**src/rtl/vfifo_arb_pkg.sv**
```systemverilog
// Shared types and helpers for the virtual-FIFO memory-port arbiter.
package vfifo_arb_pkg;

    typedef enum logic [1:0] {
        W_IDLE = 2'd0,
        W_ADDR = 2'd1,
        W_DATA = 2'd2
    } wr_state_t;

    typedef enum logic {
        R_IDLE = 1'b0,
        R_ADDR = 1'b1
    } rd_state_t;

    localparam logic [1:0]  AXI_BURST_INCR = 2'b01;
    localparam int unsigned AXI_ID_W       = 4;

    function automatic logic [2:0] axi_size(input int unsigned bytes);
        return 3'($clog2(bytes));
    endfunction

endpackage

```
**src/rtl/vfifo_mem_arbiter_if.sv**
```systemverilog
// Requester-side and memory-side AXI4 signals of the arbiter in one bundle.
interface vfifo_mem_arbiter_if #(
    parameter int unsigned NUM_PORTS   = 2,
    parameter int unsigned TDATA_BYTES = 8,
    parameter int unsigned ADDR_WIDTH  = 12
);
    import vfifo_arb_pkg::*;

    localparam int unsigned PORT_BITS = $clog2(NUM_PORTS);
    localparam int unsigned DATA_W    = 8 * TDATA_BYTES;
    localparam int unsigned MEM_AW    = ADDR_WIDTH + PORT_BITS;

    logic [NUM_PORTS-1:0]                  s_awvalid, s_awready;
    logic [NUM_PORTS-1:0][ADDR_WIDTH-1:0]  s_awaddr;
    logic [NUM_PORTS-1:0][7:0]             s_awlen;
    logic [NUM_PORTS-1:0]                  s_wvalid, s_wready, s_wlast;
    logic [NUM_PORTS-1:0][DATA_W-1:0]      s_wdata;
    logic [NUM_PORTS-1:0][TDATA_BYTES-1:0] s_wstrb;
    logic [NUM_PORTS-1:0]                  s_bvalid, s_bready;
    logic [NUM_PORTS-1:0][1:0]             s_bresp;
    logic [NUM_PORTS-1:0]                  s_arvalid, s_arready;
    logic [NUM_PORTS-1:0][ADDR_WIDTH-1:0]  s_araddr;
    logic [NUM_PORTS-1:0][7:0]             s_arlen;
    logic [NUM_PORTS-1:0]                  s_rvalid, s_rready;
    logic [DATA_W-1:0]                     s_rdata;
    logic [1:0]                            s_rresp;
    logic                                  s_rlast;

    logic                   mem_awvalid, mem_awready;
    logic [MEM_AW-1:0]      mem_awaddr;
    logic [7:0]             mem_awlen;
    logic [2:0]             mem_awsize;
    logic [1:0]             mem_awburst;
    logic [AXI_ID_W-1:0]    mem_awid;
    logic                   mem_wvalid, mem_wready, mem_wlast;
    logic [DATA_W-1:0]      mem_wdata;
    logic [TDATA_BYTES-1:0] mem_wstrb;
    logic                   mem_bvalid, mem_bready;
    logic [AXI_ID_W-1:0]    mem_bid;
    logic [1:0]             mem_bresp;
    logic                   mem_arvalid, mem_arready;
    logic [MEM_AW-1:0]      mem_araddr;
    logic [7:0]             mem_arlen;
    logic [2:0]             mem_arsize;
    logic [1:0]             mem_arburst;
    logic [AXI_ID_W-1:0]    mem_arid;
    logic                   mem_rvalid, mem_rready, mem_rlast;
    logic [DATA_W-1:0]      mem_rdata;
    logic [AXI_ID_W-1:0]    mem_rid;
    logic [1:0]             mem_rresp;

    // Arbiter view: slave to the requesters, master to the memory.
    modport slave (
        input  s_awvalid, s_awaddr, s_awlen, s_wvalid, s_wdata, s_wstrb, s_wlast,
               s_bready, s_arvalid, s_araddr, s_arlen, s_rready,
               mem_awready, mem_wready, mem_bvalid, mem_bid, mem_bresp,
               mem_arready, mem_rvalid, mem_rdata, mem_rid, mem_rresp, mem_rlast,
        output s_awready, s_wready, s_bvalid, s_bresp, s_arready, s_rvalid,
               s_rdata, s_rresp, s_rlast,
               mem_awvalid, mem_awaddr, mem_awlen, mem_awsize, mem_awburst, mem_awid,
               mem_wvalid, mem_wdata, mem_wstrb, mem_wlast, mem_bready,
               mem_arvalid, mem_araddr, mem_arlen, mem_arsize, mem_arburst, mem_arid,
               mem_rready
    );

    // Environment view: requesters plus memory controller.
    modport master (
        output s_awvalid, s_awaddr, s_awlen, s_wvalid, s_wdata, s_wstrb, s_wlast,
               s_bready, s_arvalid, s_araddr, s_arlen, s_rready,
               mem_awready, mem_wready, mem_bvalid, mem_bid, mem_bresp,
               mem_arready, mem_rvalid, mem_rdata, mem_rid, mem_rresp, mem_rlast,
        input  s_awready, s_wready, s_bvalid, s_bresp, s_arready, s_rvalid,
               s_rdata, s_rresp, s_rlast,
               mem_awvalid, mem_awaddr, mem_awlen, mem_awsize, mem_awburst, mem_awid,
               mem_wvalid, mem_wdata, mem_wstrb, mem_wlast, mem_bready,
               mem_arvalid, mem_araddr, mem_arlen, mem_arsize, mem_arburst, mem_arid,
               mem_rready
    );

endinterface

```
**src/rtl/vfifo_mem_arbiter_rr_arbiter.sv**
```systemverilog
// Combinational round-robin pick: lowest index at or after prio (wrapping) wins.
module rr_arbiter #(
    parameter int unsigned N = 2
) (
    input  logic [N-1:0]         req,
    input  logic [$clog2(N)-1:0] prio,
    output logic [$clog2(N)-1:0] grant_idx,
    output logic                 grant_valid
);
    localparam int unsigned PW = $clog2(N);

    int unsigned   idx;
    logic [PW-1:0] idx_t;

    always_comb begin
        grant_idx   = '0;
        grant_valid = 1'b0;
        idx         = 0;
        idx_t       = '0;
        for (int unsigned off = 0; off < N; off++) begin
            idx = 32'(prio) + off;
            if (idx >= N) begin
                idx = idx - N;
            end
            idx_t = PW'(idx);
            if (!grant_valid && req[idx_t]) begin
                grant_idx   = idx_t;
                grant_valid = 1'b1;
            end
        end
    end

endmodule

```
**src/rtl/vfifo_mem_arbiter.sv**
```systemverilog
// Shares one AXI4 memory port among NUM_PORTS virtual FIFOs; each port owns
// the address region selected by its index in the top address bits.
module vfifo_mem_arbiter
    import vfifo_arb_pkg::*;
#(
    parameter int unsigned NUM_PORTS   = 2,
    parameter int unsigned TDATA_BYTES = 8,
    parameter int unsigned ADDR_WIDTH  = 12
) (
    input  logic                aclk,
    input  logic                aresetn,
    vfifo_mem_arbiter_if.slave  bus
);
    localparam int unsigned PORT_BITS = $clog2(NUM_PORTS);
    localparam int unsigned MEM_AW    = ADDR_WIDTH + PORT_BITS;
    localparam int unsigned ID_CMP_W  = AXI_ID_W + 1;
    localparam logic [ID_CMP_W-1:0] NUM_IDS = ID_CMP_W'(NUM_PORTS);

    function automatic logic [PORT_BITS-1:0] next_port(input logic [PORT_BITS-1:0] p);
        return (p == PORT_BITS'(NUM_PORTS - 1)) ? '0 : p + PORT_BITS'(1);
    endfunction

    wr_state_t             wr_state, wr_state_n;
    rd_state_t             rd_state, rd_state_n;
    logic [PORT_BITS-1:0]  wr_grant, wr_grant_n, wr_prio, wr_prio_n;
    logic [PORT_BITS-1:0]  rd_grant, rd_grant_n, rd_prio, rd_prio_n;
    logic [MEM_AW-1:0]     aw_addr_q, aw_addr_n, ar_addr_q, ar_addr_n;
    logic [7:0]            aw_len_q, aw_len_n, ar_len_q, ar_len_n;
    logic [PORT_BITS-1:0]  aw_idx, ar_idx;
    logic                  aw_any, ar_any;

    rr_arbiter #(.N(NUM_PORTS)) u_aw_arb (
        .req(bus.s_awvalid), .prio(wr_prio), .grant_idx(aw_idx), .grant_valid(aw_any)
    );

    rr_arbiter #(.N(NUM_PORTS)) u_ar_arb (
        .req(bus.s_arvalid), .prio(rd_prio), .grant_idx(ar_idx), .grant_valid(ar_any)
    );

    always_ff @(posedge aclk or negedge aresetn) begin
        if (!aresetn) begin
            wr_state  <= W_IDLE;
            wr_grant  <= '0;
            wr_prio   <= '0;
            aw_addr_q <= '0;
            aw_len_q  <= '0;
            rd_state  <= R_IDLE;
            rd_grant  <= '0;
            rd_prio   <= '0;
            ar_addr_q <= '0;
            ar_len_q  <= '0;
        end else begin
            wr_state  <= wr_state_n;
            wr_grant  <= wr_grant_n;
            wr_prio   <= wr_prio_n;
            aw_addr_q <= aw_addr_n;
            aw_len_q  <= aw_len_n;
            rd_state  <= rd_state_n;
            rd_grant  <= rd_grant_n;
            rd_prio   <= rd_prio_n;
            ar_addr_q <= ar_addr_n;
            ar_len_q  <= ar_len_n;
        end
    end

    // Write side: the W channel stays locked to the granted port until wlast.
    always_comb begin
        wr_state_n      = wr_state;
        wr_grant_n      = wr_grant;
        wr_prio_n       = wr_prio;
        aw_addr_n       = aw_addr_q;
        aw_len_n        = aw_len_q;
        bus.mem_awvalid = 1'b0;
        bus.s_awready   = '0;
        bus.s_wready    = '0;
        bus.mem_wvalid  = 1'b0;
        bus.mem_wdata   = '0;
        bus.mem_wstrb   = '0;
        bus.mem_wlast   = 1'b0;
        case (wr_state)
            W_IDLE: begin
                if (aw_any) begin
                    wr_grant_n = aw_idx;
                    aw_addr_n  = {aw_idx, bus.s_awaddr[aw_idx]};
                    aw_len_n   = bus.s_awlen[aw_idx];
                    wr_state_n = W_ADDR;
                end
            end
            W_ADDR: begin
                bus.mem_awvalid = 1'b1;
                if (bus.mem_awready) begin
                    bus.s_awready[wr_grant] = 1'b1;
                    wr_state_n              = W_DATA;
                end
            end
            W_DATA: begin
                bus.mem_wvalid         = bus.s_wvalid[wr_grant];
                bus.mem_wdata          = bus.s_wdata[wr_grant];
                bus.mem_wstrb          = bus.s_wstrb[wr_grant];
                bus.mem_wlast          = bus.s_wlast[wr_grant];
                bus.s_wready[wr_grant] = bus.mem_wready;
                if (bus.s_wvalid[wr_grant] && bus.mem_wready && bus.s_wlast[wr_grant]) begin
                    wr_prio_n  = next_port(wr_grant);
                    wr_state_n = W_IDLE;
                end
            end
            default: wr_state_n = W_IDLE;
        endcase
    end

    // Read side: only the AR channel is arbitrated; R returns by ID.
    always_comb begin
        rd_state_n      = rd_state;
        rd_grant_n      = rd_grant;
        rd_prio_n       = rd_prio;
        ar_addr_n       = ar_addr_q;
        ar_len_n        = ar_len_q;
        bus.mem_arvalid = 1'b0;
        bus.s_arready   = '0;
        case (rd_state)
            R_IDLE: begin
                if (ar_any) begin
                    rd_grant_n = ar_idx;
                    ar_addr_n  = {ar_idx, bus.s_araddr[ar_idx]};
                    ar_len_n   = bus.s_arlen[ar_idx];
                    rd_state_n = R_ADDR;
                end
            end
            R_ADDR: begin
                bus.mem_arvalid = 1'b1;
                if (bus.mem_arready) begin
                    bus.s_arready[rd_grant] = 1'b1;
                    rd_prio_n               = next_port(rd_grant);
                    rd_state_n              = R_IDLE;
                end
            end
            default: rd_state_n = R_IDLE;
        endcase
    end

    assign bus.mem_awaddr  = aw_addr_q;
    assign bus.mem_awlen   = aw_len_q;
    assign bus.mem_awsize  = axi_size(TDATA_BYTES);
    assign bus.mem_awburst = AXI_BURST_INCR;
    assign bus.mem_awid    = AXI_ID_W'(wr_grant);
    assign bus.mem_araddr  = ar_addr_q;
    assign bus.mem_arlen   = ar_len_q;
    assign bus.mem_arsize  = axi_size(TDATA_BYTES);
    assign bus.mem_arburst = AXI_BURST_INCR;
    assign bus.mem_arid    = AXI_ID_W'(rd_grant);

    // Response routing; an out-of-range ID is swallowed so the memory never hangs.
    always_comb begin
        bus.s_bvalid   = '0;
        bus.mem_bready = 1'b1;
        if ({1'b0, bus.mem_bid} < NUM_IDS) begin
            bus.s_bvalid[bus.mem_bid[PORT_BITS-1:0]] = bus.mem_bvalid;
            bus.mem_bready = bus.s_bready[bus.mem_bid[PORT_BITS-1:0]];
        end
    end

    always_comb begin
        bus.s_rvalid   = '0;
        bus.mem_rready = 1'b1;
        if ({1'b0, bus.mem_rid} < NUM_IDS) begin
            bus.s_rvalid[bus.mem_rid[PORT_BITS-1:0]] = bus.mem_rvalid;
            bus.mem_rready = bus.s_rready[bus.mem_rid[PORT_BITS-1:0]];
        end
    end

    assign bus.s_bresp = {NUM_PORTS{bus.mem_bresp}};
    assign bus.s_rdata = bus.mem_rdata;
    assign bus.s_rresp = bus.mem_rresp;
    assign bus.s_rlast = bus.mem_rlast;

endmodule

```
**src/flat_wrapper.sv**
```systemverilog
// flat-port wrapper written by rule: the top's interface ports become plain ports
module vfifo_mem_arbiter_flat import vfifo_arb_pkg::*;
#(
    parameter int unsigned NUM_PORTS   = 2,
    parameter int unsigned TDATA_BYTES = 8,
    parameter int unsigned ADDR_WIDTH  = 12
)
  (aclk, aresetn, bus_s_awvalid, bus_s_awaddr, bus_s_awlen, bus_s_wvalid, bus_s_wdata, bus_s_wstrb, bus_s_wlast, bus_s_bready, bus_s_arvalid, bus_s_araddr, bus_s_arlen, bus_s_rready, bus_mem_awready, bus_mem_wready, bus_mem_bvalid, bus_mem_bid, bus_mem_bresp, bus_mem_arready, bus_mem_rvalid, bus_mem_rdata, bus_mem_rid, bus_mem_rresp, bus_mem_rlast, bus_s_awready, bus_s_wready, bus_s_bvalid, bus_s_bresp, bus_s_arready, bus_s_rvalid, bus_s_rdata, bus_s_rresp, bus_s_rlast, bus_mem_awvalid, bus_mem_awaddr, bus_mem_awlen, bus_mem_awsize, bus_mem_awburst, bus_mem_awid, bus_mem_wvalid, bus_mem_wdata, bus_mem_wstrb, bus_mem_wlast, bus_mem_bready, bus_mem_arvalid, bus_mem_araddr, bus_mem_arlen, bus_mem_arsize, bus_mem_arburst, bus_mem_arid, bus_mem_rready);
  vfifo_mem_arbiter_if #(.NUM_PORTS(NUM_PORTS), .TDATA_BYTES(TDATA_BYTES), .ADDR_WIDTH(ADDR_WIDTH)) bus_i ();
  input  logic aclk;
  input  logic aresetn;
  input wire logic [$bits(bus_i.s_awvalid)-1:0] bus_s_awvalid;
  input wire logic [$bits(bus_i.s_awaddr)-1:0] bus_s_awaddr;
  input wire logic [$bits(bus_i.s_awlen)-1:0] bus_s_awlen;
  input wire logic [$bits(bus_i.s_wvalid)-1:0] bus_s_wvalid;
  input wire logic [$bits(bus_i.s_wdata)-1:0] bus_s_wdata;
  input wire logic [$bits(bus_i.s_wstrb)-1:0] bus_s_wstrb;
  input wire logic [$bits(bus_i.s_wlast)-1:0] bus_s_wlast;
  input wire logic [$bits(bus_i.s_bready)-1:0] bus_s_bready;
  input wire logic [$bits(bus_i.s_arvalid)-1:0] bus_s_arvalid;
  input wire logic [$bits(bus_i.s_araddr)-1:0] bus_s_araddr;
  input wire logic [$bits(bus_i.s_arlen)-1:0] bus_s_arlen;
  input wire logic [$bits(bus_i.s_rready)-1:0] bus_s_rready;
  input wire logic [$bits(bus_i.mem_awready)-1:0] bus_mem_awready;
  input wire logic [$bits(bus_i.mem_wready)-1:0] bus_mem_wready;
  input wire logic [$bits(bus_i.mem_bvalid)-1:0] bus_mem_bvalid;
  input wire logic [$bits(bus_i.mem_bid)-1:0] bus_mem_bid;
  input wire logic [$bits(bus_i.mem_bresp)-1:0] bus_mem_bresp;
  input wire logic [$bits(bus_i.mem_arready)-1:0] bus_mem_arready;
  input wire logic [$bits(bus_i.mem_rvalid)-1:0] bus_mem_rvalid;
  input wire logic [$bits(bus_i.mem_rdata)-1:0] bus_mem_rdata;
  input wire logic [$bits(bus_i.mem_rid)-1:0] bus_mem_rid;
  input wire logic [$bits(bus_i.mem_rresp)-1:0] bus_mem_rresp;
  input wire logic [$bits(bus_i.mem_rlast)-1:0] bus_mem_rlast;
  output wire logic [$bits(bus_i.s_awready)-1:0] bus_s_awready;
  output wire logic [$bits(bus_i.s_wready)-1:0] bus_s_wready;
  output wire logic [$bits(bus_i.s_bvalid)-1:0] bus_s_bvalid;
  output wire logic [$bits(bus_i.s_bresp)-1:0] bus_s_bresp;
  output wire logic [$bits(bus_i.s_arready)-1:0] bus_s_arready;
  output wire logic [$bits(bus_i.s_rvalid)-1:0] bus_s_rvalid;
  output wire logic [$bits(bus_i.s_rdata)-1:0] bus_s_rdata;
  output wire logic [$bits(bus_i.s_rresp)-1:0] bus_s_rresp;
  output wire logic [$bits(bus_i.s_rlast)-1:0] bus_s_rlast;
  output wire logic [$bits(bus_i.mem_awvalid)-1:0] bus_mem_awvalid;
  output wire logic [$bits(bus_i.mem_awaddr)-1:0] bus_mem_awaddr;
  output wire logic [$bits(bus_i.mem_awlen)-1:0] bus_mem_awlen;
  output wire logic [$bits(bus_i.mem_awsize)-1:0] bus_mem_awsize;
  output wire logic [$bits(bus_i.mem_awburst)-1:0] bus_mem_awburst;
  output wire logic [$bits(bus_i.mem_awid)-1:0] bus_mem_awid;
  output wire logic [$bits(bus_i.mem_wvalid)-1:0] bus_mem_wvalid;
  output wire logic [$bits(bus_i.mem_wdata)-1:0] bus_mem_wdata;
  output wire logic [$bits(bus_i.mem_wstrb)-1:0] bus_mem_wstrb;
  output wire logic [$bits(bus_i.mem_wlast)-1:0] bus_mem_wlast;
  output wire logic [$bits(bus_i.mem_bready)-1:0] bus_mem_bready;
  output wire logic [$bits(bus_i.mem_arvalid)-1:0] bus_mem_arvalid;
  output wire logic [$bits(bus_i.mem_araddr)-1:0] bus_mem_araddr;
  output wire logic [$bits(bus_i.mem_arlen)-1:0] bus_mem_arlen;
  output wire logic [$bits(bus_i.mem_arsize)-1:0] bus_mem_arsize;
  output wire logic [$bits(bus_i.mem_arburst)-1:0] bus_mem_arburst;
  output wire logic [$bits(bus_i.mem_arid)-1:0] bus_mem_arid;
  output wire logic [$bits(bus_i.mem_rready)-1:0] bus_mem_rready;
  assign bus_i.s_awvalid = bus_s_awvalid;
  assign bus_i.s_awaddr = bus_s_awaddr;
  assign bus_i.s_awlen = bus_s_awlen;
  assign bus_i.s_wvalid = bus_s_wvalid;
  assign bus_i.s_wdata = bus_s_wdata;
  assign bus_i.s_wstrb = bus_s_wstrb;
  assign bus_i.s_wlast = bus_s_wlast;
  assign bus_i.s_bready = bus_s_bready;
  assign bus_i.s_arvalid = bus_s_arvalid;
  assign bus_i.s_araddr = bus_s_araddr;
  assign bus_i.s_arlen = bus_s_arlen;
  assign bus_i.s_rready = bus_s_rready;
  assign bus_i.mem_awready = bus_mem_awready;
  assign bus_i.mem_wready = bus_mem_wready;
  assign bus_i.mem_bvalid = bus_mem_bvalid;
  assign bus_i.mem_bid = bus_mem_bid;
  assign bus_i.mem_bresp = bus_mem_bresp;
  assign bus_i.mem_arready = bus_mem_arready;
  assign bus_i.mem_rvalid = bus_mem_rvalid;
  assign bus_i.mem_rdata = bus_mem_rdata;
  assign bus_i.mem_rid = bus_mem_rid;
  assign bus_i.mem_rresp = bus_mem_rresp;
  assign bus_i.mem_rlast = bus_mem_rlast;
  assign bus_s_awready = bus_i.s_awready;
  assign bus_s_wready = bus_i.s_wready;
  assign bus_s_bvalid = bus_i.s_bvalid;
  assign bus_s_bresp = bus_i.s_bresp;
  assign bus_s_arready = bus_i.s_arready;
  assign bus_s_rvalid = bus_i.s_rvalid;
  assign bus_s_rdata = bus_i.s_rdata;
  assign bus_s_rresp = bus_i.s_rresp;
  assign bus_s_rlast = bus_i.s_rlast;
  assign bus_mem_awvalid = bus_i.mem_awvalid;
  assign bus_mem_awaddr = bus_i.mem_awaddr;
  assign bus_mem_awlen = bus_i.mem_awlen;
  assign bus_mem_awsize = bus_i.mem_awsize;
  assign bus_mem_awburst = bus_i.mem_awburst;
  assign bus_mem_awid = bus_i.mem_awid;
  assign bus_mem_wvalid = bus_i.mem_wvalid;
  assign bus_mem_wdata = bus_i.mem_wdata;
  assign bus_mem_wstrb = bus_i.mem_wstrb;
  assign bus_mem_wlast = bus_i.mem_wlast;
  assign bus_mem_bready = bus_i.mem_bready;
  assign bus_mem_arvalid = bus_i.mem_arvalid;
  assign bus_mem_araddr = bus_i.mem_araddr;
  assign bus_mem_arlen = bus_i.mem_arlen;
  assign bus_mem_arsize = bus_i.mem_arsize;
  assign bus_mem_arburst = bus_i.mem_arburst;
  assign bus_mem_arid = bus_i.mem_arid;
  assign bus_mem_rready = bus_i.mem_rready;
  vfifo_mem_arbiter #(.NUM_PORTS(NUM_PORTS), .TDATA_BYTES(TDATA_BYTES), .ADDR_WIDTH(ADDR_WIDTH)) u_core (.aclk(aclk), .aresetn(aresetn), .bus(bus_i));
endmodule
```
**config.mk**
```make
export PLATFORM = ihp-sg13g2
export DESIGN_NAME = vfifo_mem_arbiter_flat
export DESIGN_NICKNAME = d
export VERILOG_FILES = /design/src/rtl/vfifo_arb_pkg.sv /design/src/rtl/vfifo_mem_arbiter_if.sv /design/src/rtl/vfifo_mem_arbiter_rr_arbiter.sv /design/src/rtl/vfifo_mem_arbiter.sv /design/src/flat_wrapper.sv
export SDC_FILE = /design/constraint.sdc
export NUM_CORES = 1
export LEC_CHECK = 0
export ABC_AREA = 1
export BUFFER_PORTS_ARGS = -buffer_cell sg13g2_buf_2
export CELL_PAD_IN_SITES_DETAIL_PLACEMENT = 1
export CELL_PAD_IN_SITES_GLOBAL_PLACEMENT = 2
export CORE_MARGIN = 30
export CORE_UTILIZATION = 20
export CTS_CLUSTER_DIAMETER = 100
export DETAILED_ROUTE_END_ITERATION = 10
export HOLD_SLACK_MARGIN = 0.1
export MAX_ROUTING_LAYER = Metal4
export PLACE_DENSITY_LB_ADDON = 0.25
export SYNTH_ARGS = -nofsm -noshare
export SYNTH_HDL_FRONTEND = slang
export SYNTH_SLANG_ARGS = --single-unit
```
**constraint.sdc**
```tcl
create_clock -name aclk -period 1.6 [get_ports aclk]
set_input_delay 0.32 -clock aclk [delete_from_list [all_inputs] [get_ports aclk]]
set_output_delay 0.32 -clock aclk [all_outputs]
set_load 0.05 [all_outputs]
```
==> results.md <==
* Post-Synthesis Cells at 627
* Seq/Total Area, Yosys at 29.0%
* Share of layout cells above drive strength 1 at 53.7%
* CTS tree: done
* Die ar. at just under 0.07 sq mm
* Final HPWL DP at 33.3 mm
* Placer Congestion at ~0.8
* Row count at 52
* Post-CTS Setup Inserts at 0
* Hold depth at 2
* CTS buffer count at 9
* Max-fanout violation count at 0
* Warning count from the yosys run at 1
* Initial antenna violation count at 0
* Outcome: finished clean
* Depth of the CTS H-tree at 3
* Routed vias at 5,013
* RSZ-0062 raised after global routing: no
* Largest net degree at the start of global routing at 9
* Die width at 259 um
* Worst reg2reg startpoint: u_core.wr_grant
* Worst Reg-to-Reg Cells at 8
* Post-Layout Cell Count at roughly 970
* Total track usage at 9.60%
* Post-route clock period utilization at 91.2%
* Clock root buffer: buf_8
* Post-Syn Area at 0.00795 sq mm
* Fin. max-slew vios at 0
* Port bufs at 382
* Pwr dens at 733 mW/mm^2
* FILL cells at 3,086
* Via-to-Cell Ratio at a little over 5
* Seq cells post-synth at 47
* Netlist cell types at 25
* Fin area at 0.0108 sq mm
* Post-layout minimum cycle time at 1.46 ns
* Skew final at 0.00473 ns
* Setup crit start kind: flop
* First-pass GRT wire length at 50.3 mm
* CP startpoint: u_core.wr_grant
* Leakage at 1730 nW
* Residual DRC at 0
* Data arrival, critical path at between 1 and 1.5 ns
* Initial DRC count at 126
* Placed Cells at slightly below 1,000
* WHS at roughly 0.30 ns
* MaxCap Viol Count at 0
* Slew HR at 89.0%
* Crit. End Element: primary output
* Maximum clock frequency at just under 700 MHz
* Commonest non-fill, non-tap cell in the layout: buf_2
* Top-Level Pins at 539
* Initial Util at slightly above 20%
* Overall routed net length at 36.9 mm
* Setup violators final at 0
* Worst setup path class: flop to primary output
* Core Area at around 0.04 sq mm
* Vias in the first global route at approximately 5,800
* RR Endpoint: u_core.wr_state[1]
* Nets at about 1,300
* Slew @ Worst Pin at 0.276 ns
* Clock latency at the later pin of the worst-skew pair at 0.18 ns
* Die Y-Extent at 259 um
* Area Growth Syn to Fin at 35.8%
* Antenna viol nets, final at 0
* CTS clk-pin slew, worst paths at 0.03 ns
* Overflow after GRT at 0
* Routed length per placed instance at 37.8 um
* Area post-placement at 0.0106 sq mm
* Critical Path End: bus_mem_wdata[11]
* Router iterations before antenna repair at 4
* Hold Fails Final Rpt at 0
* Clock Tree Buf Depth at 2
* VDD IR max at 23.2 mV
* # diodes at 0
* Critical Path RT at between 1 and 1.5 ns
* Post-layout power at 0.00791 W
* Syn avg cell area at 12.7 sq um
* R2R setup slack at 0.53 ns
* Hold Path Class: flop to flop
* Setup_tns at 0 ns
* Most frequent cells in the layout: buf_2, nand2_1, a21oi_1
* Well tap count at 0
* Largest fanout on the critical path at 8
* Total clock sinks at 47
[how the worst min path moves through the flow]
stage / start / slack, ns / endpoint
2_1_floorplan: u_core.rd_prio / 0.27 / u_core.rd_prio
3_3_place_gp: u_core.bus.mem_awaddr[3] / 0.29 / u_core.bus.mem_awaddr[3]
3_5_place_dp: u_core.rd_prio / 0.29 / u_core.rd_prio
4_1_cts: bus_mem_arready / 0.30 / u_core.rd_state
5_1_grt: bus_mem_arready / 0.29 / u_core.rd_state
6_report: u_core.rd_prio / 0.30 / u_core.rd_prio
[what timing repair did]
action | in CTS | in global routing
endpoints found under the setup margin | 5 | 45
hold buffers | 0 | 0
pin swaps | 0 | 0
resized for setup | 1 | 1
[per-layer routing]
metal   up-vias  wire length, um  global-route usage, %
Metal5        -                0                      -
Metal4        0              113                 0.0755
Metal3       38            18500                   12.6
Metal2     2334            18300                   15.3
Metal1     2641                -                      -
[sequential cells by signal, summed over array words and instances (netlist names)]
signal,count
u_core.bus.mem_awlen,8
u_core.bus.mem_arlen,8
u_core.bus.mem_awaddr,12
u_core.rd_grant,1
u_core.rd_state,1
u_core.wr_grant,1
u_core.wr_prio,1
u_core.bus.mem_araddr,12
u_core.rd_prio,1
u_core.wr_state,2
[critical path, cell delays in order, from the launching register on]
cell	delay (ns)
dfrbpq_2	0.23
inv_8	0.04
buf_1	0.13
buf_1	0.19
nand2_1	0.08
a21oi_1	0.10
buf_2	0.18
[cell usage after synthesis]
cell type | n | area share, %
buf_4 | 13 | 2.4
tiehi | 1 | 0.091
nand2b_1 | 4 | 0.46
buf_2 | 6 | 0.68
nand2_2 | 6 | 0.82
buf_16 | 4 | 2.3
inv_8 | 3 | 0.68
nor2_1 | 16 | 1.5
nand3_1 | 1 | 0.11
inv_2 | 4 | 0.37
tielo | 1 | 0.091
a21oi_1 | 87 | 9.9
a21oi_2 | 67 | 12
nand2_1 | 196 | 18
o21ai_1 | 7 | 0.80
buf_1 | 92 | 8.4
inv_4 | 2 | 0.27
nor3_2 | 1 | 0.21
nor2_2 | 33 | 4.5
buf_8 | 19 | 5.6
dfrbpq_1 | 47 | 29
nor2b_1 | 3 | 0.34
inv_1 | 7 | 0.48
nand4_1 | 4 | 0.55
nor3_1 | 3 | 0.34
[where the power goes]
group,internal [W],total (W),switching (W)
registers,0.00230,0.00251,0.000218
clock network,0.000416,0.000736,0.000319
logic,0.00133,0.00466,0.00334
[per-stage QoR]
step	setup slack, ns	util (%)
floorplan	0.172	-
global placement	0.227	27.1
detailed placement	0.205	27.1
CTS	0.0393	27.6
global route	0.0159	27.6
finish	0.140	27.6
[final cells by class]
class                      instances  area, sq um  area share (%)
clock buffer                       9          212            1.97
clock inverter                     1         5.44          0.0504
inverter                          16          143            1.33
multi-input combinational        428         3950            36.6
sequential                        47         2300            21.4
tie                               16          116            1.08
timing repair buffer             457         4060            37.6
[kinds of logic (layout without fill, tap and decap cells)]
group	count (synthesis)	in the layout	synth area share, %
compound gates	161	161	23.0
buf+inv	150	483	21.2
flops	47	47	29.0
other cells	2	16	0.183
simple gates	267	267	26.7
(Power assumes the default switching activity.)
